**src/rtl/keypad_pkg.sv**
```systemverilog
// Shared types and constants for the 4x4 matrix keypad scanner.
package keypad_pkg;

  localparam int KEY_W = 4;
  localparam logic [3:0] COL_RESET = 4'b1110;

  typedef enum logic [1:0] {
    SCAN,
    DEBOUNCE,
    HELD
  } scan_state_t;

  // Index of the lowest-numbered zero bit; 0 when no bit is low.
  function automatic logic [1:0] low_index(input logic [3:0] v);
    logic [1:0] idx;
    idx = 2'd0;
    for (int i = 3; i >= 0; i--) begin
      if (!v[i]) idx = 2'(i);
    end
    return idx;
  endfunction

endpackage

```
**src/rtl/keypad_tick_gen.sv**
```systemverilog
// Free-running divider: tick is high for the single cycle in which the
// counter sits at SCAN_PERIOD-1.
module keypad_tick_gen
  import keypad_pkg::*;
#(
  parameter int SCAN_PERIOD = 131072
) (
  input  logic clk,
  input  logic reset_p,
  output logic tick
);

  localparam int CNT_W = $clog2(SCAN_PERIOD);
  localparam logic [CNT_W-1:0] CNT_LAST = CNT_W'(SCAN_PERIOD - 1);

  logic [CNT_W-1:0] cnt;

  always_ff @(posedge clk or posedge reset_p) begin
    if (reset_p) begin
      cnt <= '0;
    end else if (cnt == CNT_LAST) begin
      cnt <= '0;
    end else begin
      cnt <= cnt + 1'b1;
    end
  end

  assign tick = (cnt == CNT_LAST);

endmodule

```
**src/rtl/keypad_scan_cntr.sv**
```systemverilog
// Column-scanning keypad controller: walks a low column across the matrix,
// debounces the first key it finds and reports its code until released.
module keypad_scan_cntr
  import keypad_pkg::*;
#(
  parameter int SCAN_PERIOD    = 131072,
  parameter int DEBOUNCE_TICKS = 4
) (
  input  logic             clk,
  input  logic             reset_p,
  input  logic [3:0]       row,
  output logic [3:0]       col,
  output logic [KEY_W-1:0] key_value,
  output logic             key_valid,
  output logic             key_pressed
);

  localparam int DB_W = $clog2(DEBOUNCE_TICKS + 1);
  localparam logic [DB_W-1:0] DB_DONE = DB_W'(DEBOUNCE_TICKS);

  logic              tick;
  logic [3:0]        row_meta;
  logic [3:0]        row_sync;
  scan_state_t       state;
  logic [1:0]        row_idx;
  logic [1:0]        col_idx;
  logic [DB_W-1:0]   match_cnt;
  logic [DB_W-1:0]   rel_cnt;
  logic [DB_W-1:0]   match_next;
  logic [DB_W-1:0]   rel_next;
  logic              row_hit;
  logic [3:0]        col_rot;

  keypad_tick_gen #(
    .SCAN_PERIOD(SCAN_PERIOD)
  ) u_tick_gen (
    .clk    (clk),
    .reset_p(reset_p),
    .tick   (tick)
  );

  // Synchronizer idles at "no row pulled low" so reset never looks like a press.
  always_ff @(posedge clk or posedge reset_p) begin
    if (reset_p) begin
      row_meta <= 4'hF;
      row_sync <= 4'hF;
    end else begin
      row_meta <= row;
      row_sync <= row_meta;
    end
  end

  assign row_hit    = ~row_sync[row_idx];
  assign col_rot    = {col[2:0], col[3]};
  assign match_next = (match_cnt == DB_DONE) ? match_cnt : match_cnt + 1'b1;
  assign rel_next   = (rel_cnt == DB_DONE) ? rel_cnt : rel_cnt + 1'b1;

  always_ff @(posedge clk or posedge reset_p) begin
    if (reset_p) begin
      state       <= SCAN;
      col         <= COL_RESET;
      row_idx     <= 2'd0;
      col_idx     <= 2'd0;
      match_cnt   <= '0;
      rel_cnt     <= '0;
      key_value   <= '0;
      key_valid   <= 1'b0;
      key_pressed <= 1'b0;
    end else begin
      key_valid <= 1'b0;
      if (tick) begin
        case (state)
          SCAN: begin
            if (row_sync != 4'hF) begin
              row_idx   <= low_index(row_sync);
              col_idx   <= low_index(col);
              match_cnt <= DB_W'(1);
              if (DEBOUNCE_TICKS == 1) begin
                key_value   <= {low_index(row_sync), low_index(col)};
                key_valid   <= 1'b1;
                key_pressed <= 1'b1;
                rel_cnt     <= '0;
                state       <= HELD;
              end else begin
                state <= DEBOUNCE;
              end
            end else begin
              col <= col_rot;
            end
          end
          DEBOUNCE: begin
            if (row_hit) begin
              match_cnt <= match_next;
              if (match_next == DB_DONE) begin
                key_value   <= {row_idx, col_idx};
                key_valid   <= 1'b1;
                key_pressed <= 1'b1;
                rel_cnt     <= '0;
                state       <= HELD;
              end
            end else begin
              state <= SCAN;
              col   <= col_rot;
            end
          end
          HELD: begin
            // Any low sample restarts the release count, so glitches extend the hold.
            if (row_hit) begin
              rel_cnt <= '0;
            end else begin
              rel_cnt <= rel_next;
              if (rel_next == DB_DONE) begin
                key_pressed <= 1'b0;
                state       <= SCAN;
                col         <= col_rot;
              end
            end
          end
          default: begin
            state <= SCAN;
          end
        endcase
      end
    end
  end

endmodule

```
**config.mk**
```make
export PLATFORM = asap7
export DESIGN_NAME = keypad_scan_cntr
export DESIGN_NICKNAME = d
export VERILOG_FILES = /design/src/rtl/keypad_pkg.sv /design/src/rtl/keypad_tick_gen.sv /design/src/rtl/keypad_scan_cntr.sv
export SDC_FILE = /design/constraint.sdc
export NUM_CORES = 1
export LEC_CHECK = 0
export BUFFER_PORTS_ARGS = -buffer_cell BUFx2_ASAP7_75t_R
export CAP_MARGIN = 20
export CORE_UTILIZATION = 60
export CORNER = TC
export DETAILED_ROUTE_END_ITERATION = 7
export PLACE_DENSITY = 0.82
export SYNTH_ARGS = -nofsm -noshare
export SYNTH_HDL_FRONTEND = slang
export SYNTH_HIERARCHICAL = 1
export SYNTH_MINIMUM_KEEP_SIZE = 0
export SYNTH_SLANG_ARGS = --single-unit
```
**constraint.sdc**
```tcl
# times in ps, capacitances in fF
create_clock -name clk -period 1190 [get_ports clk]
set_clock_uncertainty 10 [all_clocks]
set_input_delay 238 -clock clk [delete_from_list [all_inputs] [get_ports clk]]
set_output_delay 238 -clock clk [all_outputs]
set_load 2 [all_outputs]
```
==> results of run 1 <==
## worst min-delay path by stage
stage          slack, ps           to   startpoint
2_1_floorplan         37  row_sync[0]  row_meta[0]
3_3_place_gp          37  row_sync[3]  row_meta[3]
3_5_place_dp          38  row_sync[2]  row_meta[2]
4_1_cts               35  row_sync[0]  row_meta[0]
5_1_grt               37  row_sync[2]  row_meta[2]
6_report              35  row_sync[0]  row_meta[0]
## Yosys cell counts, drive strengths merged
cell	number
OR3	11
DFFASRHQN	47
NOR2	8
AND2	10
OA21	11
OR2	5
NAND2	10
AND4	1
AND3	7
OA211	4
BUF	5
XOR2	12
AO32	1
AOI22	1
AOI211	1
AO21	7
AOI21	4
INV	32
OA22	1
TIEHI	2
AO221	4
OR5	2
OAI21	8
OR4	7
AO211	1
## registers in the layout (all words and copies together), names as in the netlist
register	flops
row_meta	4
rel_cnt	3
key_valid	1
row_sync	4
col_idx	2
match_cnt	3
key_pressed	1
u_tick_gen/cnt	17
state	2
key_value	4
col	4
row_idx	2
## metal layers
metal | GRT usage (%) | wire length, um | vias up
M1 | - | - | 746
M2 | 16.0 | 168 | 1042
M3 | 12.4 | 213 | 107
M4 | 2.06 | 45 | 13
M5 | 2.10 | 10 | 0
M6 | 0 | 0 | 0
M7 | 0 | 0 | -
## worst max-delay path, cell delays in order (launching register included)
cell and delay (ps):
DFFASRHQNx1 84, OR5x1 61, OR5x1 77, OR3x1 45, NOR2x1 44, NAND2x1 28, OR4x1 67, AND2x2 35
AOI21x1 12
## logic make-up (layout without fill, tap and decap cells)
| family | after synthesis | count (layout) | share of synthesized area, % |
|---|---|---|---|
| other cells | 2 | 47 | 0.270 |
| xor+xnor | 12 | 12 | 5.94 |
| flops | 47 | 47 | 55.0 |
| buf+inv | 37 | 56 | 6.08 |
| simple gates | 61 | 61 | 17.3 |
| compound gates | 43 | 43 | 15.4 |
## layout make-up
| type | instances | area [um2] | area share [%] |
|---|---|---|---|
| clock buffers | 7 | 0.744 | 1.99 |
| clock inverters | 1 | 0.0729 | 0.195 |
| inverters | 32 | 1.44 | 3.86 |
| multi-input cells | 116 | 12.5 | 33.5 |
| flip-flops and latches | 47 | 17.8 | 47.7 |
| well taps | 52 | 1.52 | 4.06 |
| tie cells | 47 | 2.06 | 5.50 |
| repair buffers | 16 | 1.18 | 3.16 |
## per-stage QoR
stage | power (mW) | hold slack, ps | instances
after floorplan | 0.0320 | 36.6 | 247
after global placement | 0.0326 | 36.7 | 310
after detailed placement | 0.0326 | 37.6 | 310
after CTS | 0.0570 | 35.2 | 318
after global routing | 0.0583 | 36.7 | 318
final | 0.0567 | 34.7 | 318
## power by group
group	switching (mW)	internal [mW]	total (mW)	leakage, nW
logic	0.00246	0.000701	0.00318	18.3
registers	0.000246	0.0281	0.0284	7.13
clock network	0.0142	0.0110	0.0251	0.964
total	0.0169	0.0398	0.0567	26.4
==> metrics.md, run 1 <==
| Metric | Value |
|---|---|
| Status | `completed` |
| Synth-to-layout area growth | `15.3%` |
| Pwr per Cell Area | `1520 mW/mm2` |
| Detail Route Antenna Nets | `0` |
| CP Capture Type | `register` |
| GRT Overall Usage | `around 6.6%` |
| First-pass DRT Iterations | `3` |
| Vias in the first global route | `~1,800` |
| CTS Buffer Depth | `2` |
| IO buf count | `15` |
| Vias | `1,908` |
| Final setup fails | `0` |
| Hold Crit Class | `reg2reg` |
| FF-to-FF setup slack | `just over 700 ps` |
| Proportion of layout cells with a drive suffix above 1 | `~26%` |
| Leak | `about 26 nW` |
| Synthesized area per cell | `between 0.15 and 0.2 um2` |
| RSZ-0062 raised after global routing | `no` |
| Post-detailed-route wirelength per cell | `~1.4 um` |
| CTS clk-pin slew, worst paths | `about 40 ps` |
| CP startpoint | `u_tick_gen/cnt[0]` |
| Post-Synthesis Cell Area | `about 32 um2` |
| I/O Pins | `16` |
| TritonCTS Buffers | `5` |
| Area contributors post-synth | `DFFASRHQNx1 55%, XOR2x2 5.9%, INVx1 4.2%, OA21x2 3.5%, OR3x1 3.0%` |
| Resized Gates After CTS | `0` |
| Cell Area, Placed | `about 37 um2` |
| Global-route wire length before repair | `761 um` |
| Die Height | `9.35 um` |
| Worst-Margin Slew | `147 ps` |
| RePlAce Congestion | `~0.5` |
| Root buffer cell | `BUFx2` |
| Width of the die | `between 9 and 10 um` |
| # hold bufs at CTS | `0` |
| Core area | `between 50 and 60 um2` |
| Via density | `about 6` |
| H-tree depth | `2` |
| Syn Inst Count | `slightly above 200` |
| MaxCap Viol Count | `0` |
| Sequential share of the synthesized area | `around 55%` |
| Required @ worst endpoint | `roughly 1200 ps` |
| Fin crit share | `~41%` |
| Critical Path Source Type | `register` |
| Crit path kind | `reg2reg` |
| Final min period | `about 480 ps` |
| Nets@finish | `between 200 and 300` |
| CP max FO | `12` |
| Most frequent cells in the layout | `47 x DFFASRHQNx1, 47 x TIEHIx1, 31 x INVx1` |
| WL final | `438 um` |
| Setup TNS | `0 ps` |
| Share of the synthesized area in the top cell type | `between 50% and 60%` |
| Worst setup margin | `706 ps` |
| Synth area leader | `DFFASRHQNx1` |
| Initial Utilization | `63.3%` |
| Max-slew violations | `0` |
| Ant. Diodes | `0` |
| Slew Limit Headroom | `roughly 54%` |
| Worst R2R Path Depth | `8` |
| WP data arrival | `roughly 510 ps` |
| Worst Setup EP | `key_value[2]` |
| Worst Hold Depth | `1` |
| CTS tree | `built` |
| Seq cells post-synth | `47` |
| Ys Warns | `33` |
| Netlist cell types | `29` |
| # fillers | `approximately 240` |
| Post-route cell area | `about 37 um2` |
| Overflow after GRT | `0` |
| Setup Fix Bufs, Post-CTS | `0` |
| Final-report hold violation count | `0` |
| Largest net degree at the start of global routing | `18` |
| Std cell rows | `26` |
| Max Clk Rate | `slightly above 2 GHz` |
| Clock Sinks | `47` |
| Drt drc | `0` |
| Peak supply drop | `between 500 and 600 uV` |
| Post-placement setup slack | `slightly above 700 ps` |
| Clock Latency Late Sink | `between 50 and 60 ps` |
| DR iter-0 viols | `between 50 and 60` |
| Final design utilization | `between 70% and 80%` |
| FF-to-FF Start | `u_tick_gen/cnt[0]` |
| Die area | `87.4 um2` |
| Hpwl dp | `~350 um` |
| Reg-to-Reg End | `key_value[2]` |
Note: power is estimated with default switching activity, not from simulation.
==> inputs of run 2 (changes only) <==
- ABC_AREA: unset -> 1
- PLACE_DENSITY: 0.82 -> 0.81
- clock period: 1190 -> 460 ps (I/O delays scaled with it)
==> run 2 against run 1 <==
  * Worst setup slack got worse by 590 ps
  * Clock power rose to 2.6 times the previous value
  * First-iteration DRC count fell by 8.6%
  * Area after synthesis rose by 19%
  * Total power rose to 2.6 times the previous value
  * Fmax rose by 39%
  * Sequential share of layout area fell by 7.0 points
  * Wire length rose by 25%
  * Critical path type unchanged
  * Final cell count rose by 22%
  * Via count rose by 19%
  * Register-to-register slack got worse by 590 ps
  * Global-route usage rose by 0.62 points
==> metrics.md, run 2 <==
| Metric | Value |
|---|---|
| M4 Routed Length | `39 um (-13%)` |
| Hold Crit Class | `in2reg` |
| Biggest register | `u_tick_gen/cnt` |
| Syn Inst Count | `264 (+31%)` |
| Share of the synthesized area in the top cell type | `46.4% (-8.6 points)` |
| TritonCTS Buffers | `5 (unchanged)` |
| Fin crit share | `75.8% (+35 points)` |
| GRT Overall Usage | `7.24% (+0.62 points)` |
| Pwr per Cell Area | `3400 mW/mm2 (+120%)` |
| RSZ-0062 raised after global routing | `no` |
| Worst setup margin | `111 ps (-594 ps)` |
| Logic pwr share | `6.5% (+0.9 points)` |
| FF-to-FF setup slack | `111 ps (-594 ps)` |
| Slew Limit Headroom | `28.3% (-26 points)` |
| I/O Pins | `16 (unchanged)` |
| Worst Setup EP | `match_cnt[1]` |
| Synth-to-layout area growth | `13.9%` |
| Seq cells post-synth | `47 (unchanged)` |
| Area contributors post-synth | `DFFASRHQNx1 46%, OAI21x1 8.8%, NOR2x1 6.4%, INVx1 5.6%, AOI21x1 4.6%` |
| Post-synth top cells | `49 x INVx1, 47 x DFFASRHQNx1, 29 x OAI21x1` |
| Sequential share of the synthesized area | `46.4% (-8.6 points)` |
| RePlAce Congestion | `0.566 (+11%)` |
| CTS clk-pin slew, worst paths | `43 ps (+2 ps)` |
| Required @ worst endpoint | `491 ps (-724 ps)` |
| Post-detailed-route wirelength per cell | `1.41 um (+2.7%)` |
| Drt drc | `0 (unchanged)` |
| Reg-to-Reg End | `match_cnt[1]` |
| Status | `completed` |
| Crit path kind | `reg2reg` |
| Switching Fraction | `31.7% (+1.9 points)` |
| CP max FO | `7 (-5)` |
| Setup Fix Bufs, Post-CTS | `0 (unchanged)` |
| Overflow after GRT | `0 (unchanged)` |
| Switching pwr | `47.1 uW (+180%)` |
| Routed wl M3 | `292 um (+37%)` |
| Worst-Margin Slew | `229 ps (+82.1 ps)` |
| WP data arrival | `380 ps (-130 ps)` |
| Global-route wire length before repair | `936 um (+23%)` |
| CP startpoint | `u_tick_gen/cnt[0]` |
| Synthesized area per cell | `0.145 um2 (-9.3%)` |
| Placed Cells | `380 (+23%)` |
| Initial Utilization | `61.8% (-1.5 points)` |
| CTS tree | `built` |
| WL final | `549 um (+25%)` |
| Via density | `5.86 (-2.3%)` |
| Root buffer cell | `BUFx2` |
| # fillers | `338 (+40%)` |
| Most common cell after layout, fill and taps aside | `INVx1` |
| Post-Synthesis Cell Area | `38.4 um2 (+19%)` |
| Die Height | `10 um (+7.0%)` |
| Leak | `31.0 nW (+17%)` |
| Final setup fails | `0 (unchanged)` |
| Vias | `2,274 (+19%)` |
| Core area | `62.2 um2 (+21%)` |
| # hold bufs at CTS | `0 (unchanged)` |
| Most frequent cells in the layout | `49 x INVx1, 47 x DFFASRHQNx1, 47 x TIEHIx1` |
| Clock Sinks | `47 (unchanged)` |
| Largest net degree at the start of global routing | `23 (+5)` |
| Worst R2R Path Depth | `9 (+1)` |
| Nets@finish | `335 (+24%)` |
| MaxCap Viol Count | `0 (unchanged)` |
| Die area | `100 um2 (+14%)` |
| Width of the die | `10 um (+7.0%)` |
| Sequential share of power | `49.7% (-0.4 points)` |
| Post-placement setup slack | `116 ps (-594 ps)` |
| Synth area leader | `DFFASRHQNx1` |
| Proportion of layout cells with a drive suffix above 1 | `20.9% (-5.0 points)` |
| Clock Latency Late Sink | `56 ps (about the same)` |
| Resized Gates After CTS | `0 (unchanged)` |
| Top-count cell post-synth | `INVx1` |
| Detail Route Antenna Nets | `0 (unchanged)` |
| Ys flop type | `DFFASRHQNx1` |
| IO buf count | `15 (unchanged)` |
| Std cell rows | `29 (+12%)` |
| Hpwl dp | `441 um (+27%)` |
| Int Pwr | `102 uW (+160%)` |
| Clock power share | `43.8% (-0.5 points)` |
| Netlist cell types | `32 (+10%)` |
| Finished Layout Cells | `388 (+22%)` |
| CTS Buffer Depth | `2 (unchanged)` |
| Max Clk Rate | `2.87 GHz (+39%)` |
| FF-to-FF Start | `u_tick_gen/cnt[0]` |
| Max-slew violations | `0 (unchanged)` |
| Max reg flops | `17 (unchanged)` |
| Wl on M2 | `200 um (+19%)` |
| First-pass DRT Iterations | `2 (-1)` |
| Highest metal used | `M5` |
| Final min period | `349 ps (-136 ps)` |
| Critical Path Source Type | `register` |
| Ys Warns | `33 (unchanged)` |
| Ant. Diodes | `0 (unchanged)` |
| Vias in the first global route | `2,143 (+22%)` |
| Async set-or-reset flop fraction in the synthesized netlist | `100% (unchanged)` |
| Peak supply drop | `1170 uV (+110%)` |
| Final-report hold violation count | `0 (unchanged)` |
| DR iter-0 viols | `53 (-8.6%)` |
| Setup TNS | `0 ps (unchanged)` |
| CP Capture Type | `register` |
| H-tree depth | `2 (unchanged)` |
## run 2: worst min-delay path by stage
stage,from,end,slack [ps],cells after the start
final,row[3],row_meta[3],18,1
after global routing,row[2],row_meta[2],13,1
after CTS,row[2],row_meta[2],16,1
after detailed placement,row_meta[1],row_sync[1],37,1
after global placement,row_meta[0],row_sync[0],37,1
after floorplan,row_meta[0],row_sync[0],37,1
## run 2: layer usage
| layer | global-route usage, % | vias up |
|---|---|---|
| M7 | 0 | - |
| M1 | - | 901 |
| M4 | 1.89 | 18 |
| M2 | 15.6 | 1267 |
| M6 | 0 | 0 |
| M5 | 2.06 | 0 |
| M3 | 15.5 | 88 |
## run 2: logic make-up (layout without fill, tap and decap cells)
| kind of cell | Yosys count | in the layout | synth area share [%] |
|---|---|---|---|
| AO/OA/AOI/OAI | 61 | 61 | 17.8 |
| XOR/XNOR | 10 | 10 | 4.21 |
| buffers and inverters | 57 | 78 | 7.25 |
| flip-flops | 47 | 47 | 46.4 |
| other | 2 | 47 | 0.228 |
| AND/OR/NAND/NOR | 87 | 87 | 24.1 |
## run 2: worst max-delay path, stage by stage (launching register included)
cell and delay [ps]:
DFFASRHQNx1 82, NOR2x2 27, NAND2x2 21, NOR3x2 29
AND3x1 56, INVx1 27, AOI21x1 19, NAND2x1 24
AND2x2 29, NOR2x1 9
## run 2: power by group through the flow
stage / clock, mW / sequential (mW) / combinational (mW)
3_3_place_gp: 0 / 0.0768 / 0.00951
6_report: 0.0651 / 0.0740 / 0.00968
5_1_grt: 0.0691 / 0.0740 / 0.0104
4_1_cts: 0.0661 / 0.0739 / 0.00958
3_5_place_dp: 0 / 0.0768 / 0.00956
2_1_floorplan: 0 / 0.0766 / 0.00785
## run 2: cell type report
class / count / area, um2 / share of cell area, %
sequential: 47 / 17.8 / 40.7
tie: 47 / 2.06 / 4.70
clock buffer: 7 / 0.714 / 1.63
clock inverter: 1 / 0.0875 / 0.200
tap: 58 / 1.69 / 3.87
inverter: 54 / 2.49 / 5.70
timing repair buffer: 16 / 1.18 / 2.70
multi-input combinational: 158 / 17.7 / 40.5
## run 2: stage by stage
step | area [um2] | power, mW | hold WS, ps | util [%]
4_1_cts | 43.8 | 0.150 | 16.0 | 70.4
3_3_place_gp | 43.0 | 0.0863 | 37.1 | 69.1
2_1_floorplan | 40.4 | 0.0844 | 36.6 | -
6_report | 43.8 | 0.149 | 17.8 | 70.4
3_5_place_dp | 43.0 | 0.0863 | 37.1 | 69.1
5_1_grt | 43.8 | 0.154 | 13.3 | 70.4
==> inputs of run 3 (changes only) <==
- clock period: 460 -> 330 ps (I/O delays scaled with it)
==> run 3 against run 2 <==
  * Sequential power grew 39%
  * Wire length grew 4.9%
  * First-iteration DRC count shrank 45%
  * Cell area up 2.0%
  * Core utilization is 1.4 points higher
  * Critical path depth unchanged
  * Global-route usage rose by 0.55 points
  * Sequential share of layout area fell by 0.79 points
  * Sequential cell count stayed put
  * Fmax rose by 12%
  * Critical endpoint unchanged
  * Highest routed layer unchanged
==> metrics.md, run 3 (synthesized netlist as in run 2, its figures left out) <==
| Metric | Value |
|---|---|
| Core area | `62.2 um2 (unchanged)` |
| Worst-Margin Slew | `148 ps (-81.5 ps)` |
| Root buffer cell | `BUFx2` |
| H-tree depth | `2 (unchanged)` |
| Required @ worst endpoint | `362 ps (-129 ps)` |
| CTS Buffer Depth | `2 (unchanged)` |
| Total chip power | `205 uW (+38%)` |
| Crit path max-delay cell type | `DFFASRHQNx1` |
| Cell Area, Placed | `43.4 um2 (+1.0%)` |
| Slew Limit Headroom | `53.8% (+25 points)` |
| MaxCap Viol Count | `0 (unchanged)` |
| CP Capture Type | `register` |
| TritonCTS Buffers | `5 (unchanged)` |
| M4 Track Usage GR | `2.18% (+0.29 points)` |
| Std cell rows | `29 (unchanged)` |
| Placed Cells | `385 (+1.3%)` |
| Routed wl M3 | `323 um (+11%)` |
| CP delay by family, top | `simple AND/OR/NAND/NOR gates` |
| Max incr delay on CP | `74 ps (-8 ps)` |
| Initial Utilization | `61.8% (unchanged)` |
| Status | `completed` |
| Detail Route Antenna Nets | `0 (unchanged)` |
| Most common cell after layout, fill and taps aside | `INVx1` |
| Hold Crit Class | `in2reg` |
| Clock Latency Late Sink | `57 ps (about the same)` |
| Most frequent cells in the layout | `49 x INVx1, 47 x DFFASRHQNx1, 47 x TIEHIx1` |
| Max-slew violations | `0 (unchanged)` |
| IO buf count | `15 (unchanged)` |
| Setup TNS | `0 ps (unchanged)` |
| Finished Layout Cells | `399 (+2.8%)` |
| Ant. Diodes | `0 (unchanged)` |
| Max reg flops | `17 (unchanged)` |
| Final design utilization | `71.8% (+1.4 points)` |
| M4 Routed Length | `32 um (-18%)` |
| Post-route cell area | `44.6 um2 (+2.0%)` |
| GRT Overall Usage | `7.79% (+0.55 points)` |
| Largest net degree at the start of global routing | `19 (-17%)` |
| Pwr per Cell Area | `4590 mW/mm2 (+35%)` |
| GR peak layer | `M3` |
| Max Clk Rate | `3.20 GHz (+12%)` |
| Critical path, cell by cell | `NOR2x1, NAND2x2, NOR3x2, AND3x2, INVx1, AOI21x1, NAND2x1, AND2x2, NOR2x1` |
| Final-report hold violation count | `0 (unchanged)` |
| Global routing usage on M2 | `15.8% (+0.21 points)` |
| Via density | `5.87 (+0.11%)` |
| Wl on M2 | `203 um (+1.5%)` |
| Vias | `2,341 (+2.9%)` |
| Min Hold Slack | `9.05 ps (-8.80 ps)` |
| RSZ-0062 raised after global routing | `no` |
| Post-placement setup slack | `12.6 ps (-103 ps)` |
| Biggest register | `u_tick_gen/cnt` |
| M3 track demand over resource | `17.6% (+2.1 points)` |
| Synth-to-layout area growth | `16.2%` |
| Final min period | `312 ps (-36.7 ps)` |
| CTS clk-pin slew, worst paths | `43 ps (about the same)` |
| Final setup fails | `0 (unchanged)` |
| Critical Path Source Type | `register` |
| Clock Sinks | `47 (unchanged)` |
| Vias in the first global route | `2,338 (+9.1%)` |
| Peak supply drop | `2420 uV (+110%)` |
| CTS tree | `built` |
| DR iter-0 viols | `29 (-45%)` |
| Crit path kind | `reg2reg` |
| Post-detailed-route wirelength per cell | `1.44 um (+2.0%)` |
| WP data arrival | `344 ps (-36 ps)` |
| CP max FO | `6 (-1)` |
| Hpwl dp | `456 um (+3.4%)` |
| Worst setup margin | `17.9 ps (-93.3 ps)` |
| Width of the die | `10 um (unchanged)` |
| Die area | `100 um2 (unchanged)` |
| RePlAce Congestion | `0.540 (-4.7%)` |
| Die Height | `10 um (unchanged)` |
| Drt drc | `0 (unchanged)` |
| Nets@finish | `346 (+3.3%)` |
| Most frequent cell on the critical path | `NOR2x1` |
| Buf+Inv Stages, Crit Path | `1 (unchanged)` |
| Global-route wire length before repair | `1020 um (+8.5%)` |
| Proportion of layout cells with a drive suffix above 1 | `23.8% (+2.8 points)` |
| Overflow after GRT | `0 (unchanged)` |
| WL final | `576 um (+4.9%)` |
| First-pass DRT Iterations | `4 (+2)` |
| Fin crit share | `94.6% (+19 points)` |
| I/O Pins | `16 (unchanged)` |
| Leak | `32.7 nW (+5.4%)` |
## run 3: worst paths after layout
check	from	endpoint	slack [ps]	cells after the start
worst min register to register	row_meta[0]	row_sync[0]	29	1
max in group asynchronous	reset_p	row_idx[0]	185	3
worst min-delay path	row[1]	row_meta[1]	9	2
min in group asynchronous	reset_p	u_tick_gen/cnt[1]	24	2
worst max-delay path	u_tick_gen/cnt[3]	match_cnt[1]	18	9
worst max register to register	u_tick_gen/cnt[3]	match_cnt[1]	18	9
## run 3: cell type report
cell class                 count  area [um2]
timing repair buffer          27        2.08
tie                           47        2.06
clock buffer                   6       0.569
multi-input combinational    158        17.7
fill                         350        17.5
tap                           58        1.69
sequential                    47        17.8
clock inverter                 2       0.175
inverter                      54        2.49
## run 3: repair_timing
action / 4_1_cts / 5_1_grt
setup buffers: 0 / 2
endpoints found under the setup margin: 0 / 9
resized for setup: 0 / 1
endpoints found under the hold margin: 4 / 0
hold buffers: 4 / 0
## run 3: layer usage
layer	part of all wire, %	vias up
M4	5.6	19
M5	3.0	0
M7	0	-
M6	0	0
M1	-	924
M2	35	1308
M3	56	90
## run 3: power by group
group,internal (mW),total (mW),switching [mW]
Combinational,0.00345,0.0144,0.0109
Sequential,0.101,0.103,0.00162
Clock,0.0313,0.0873,0.0560
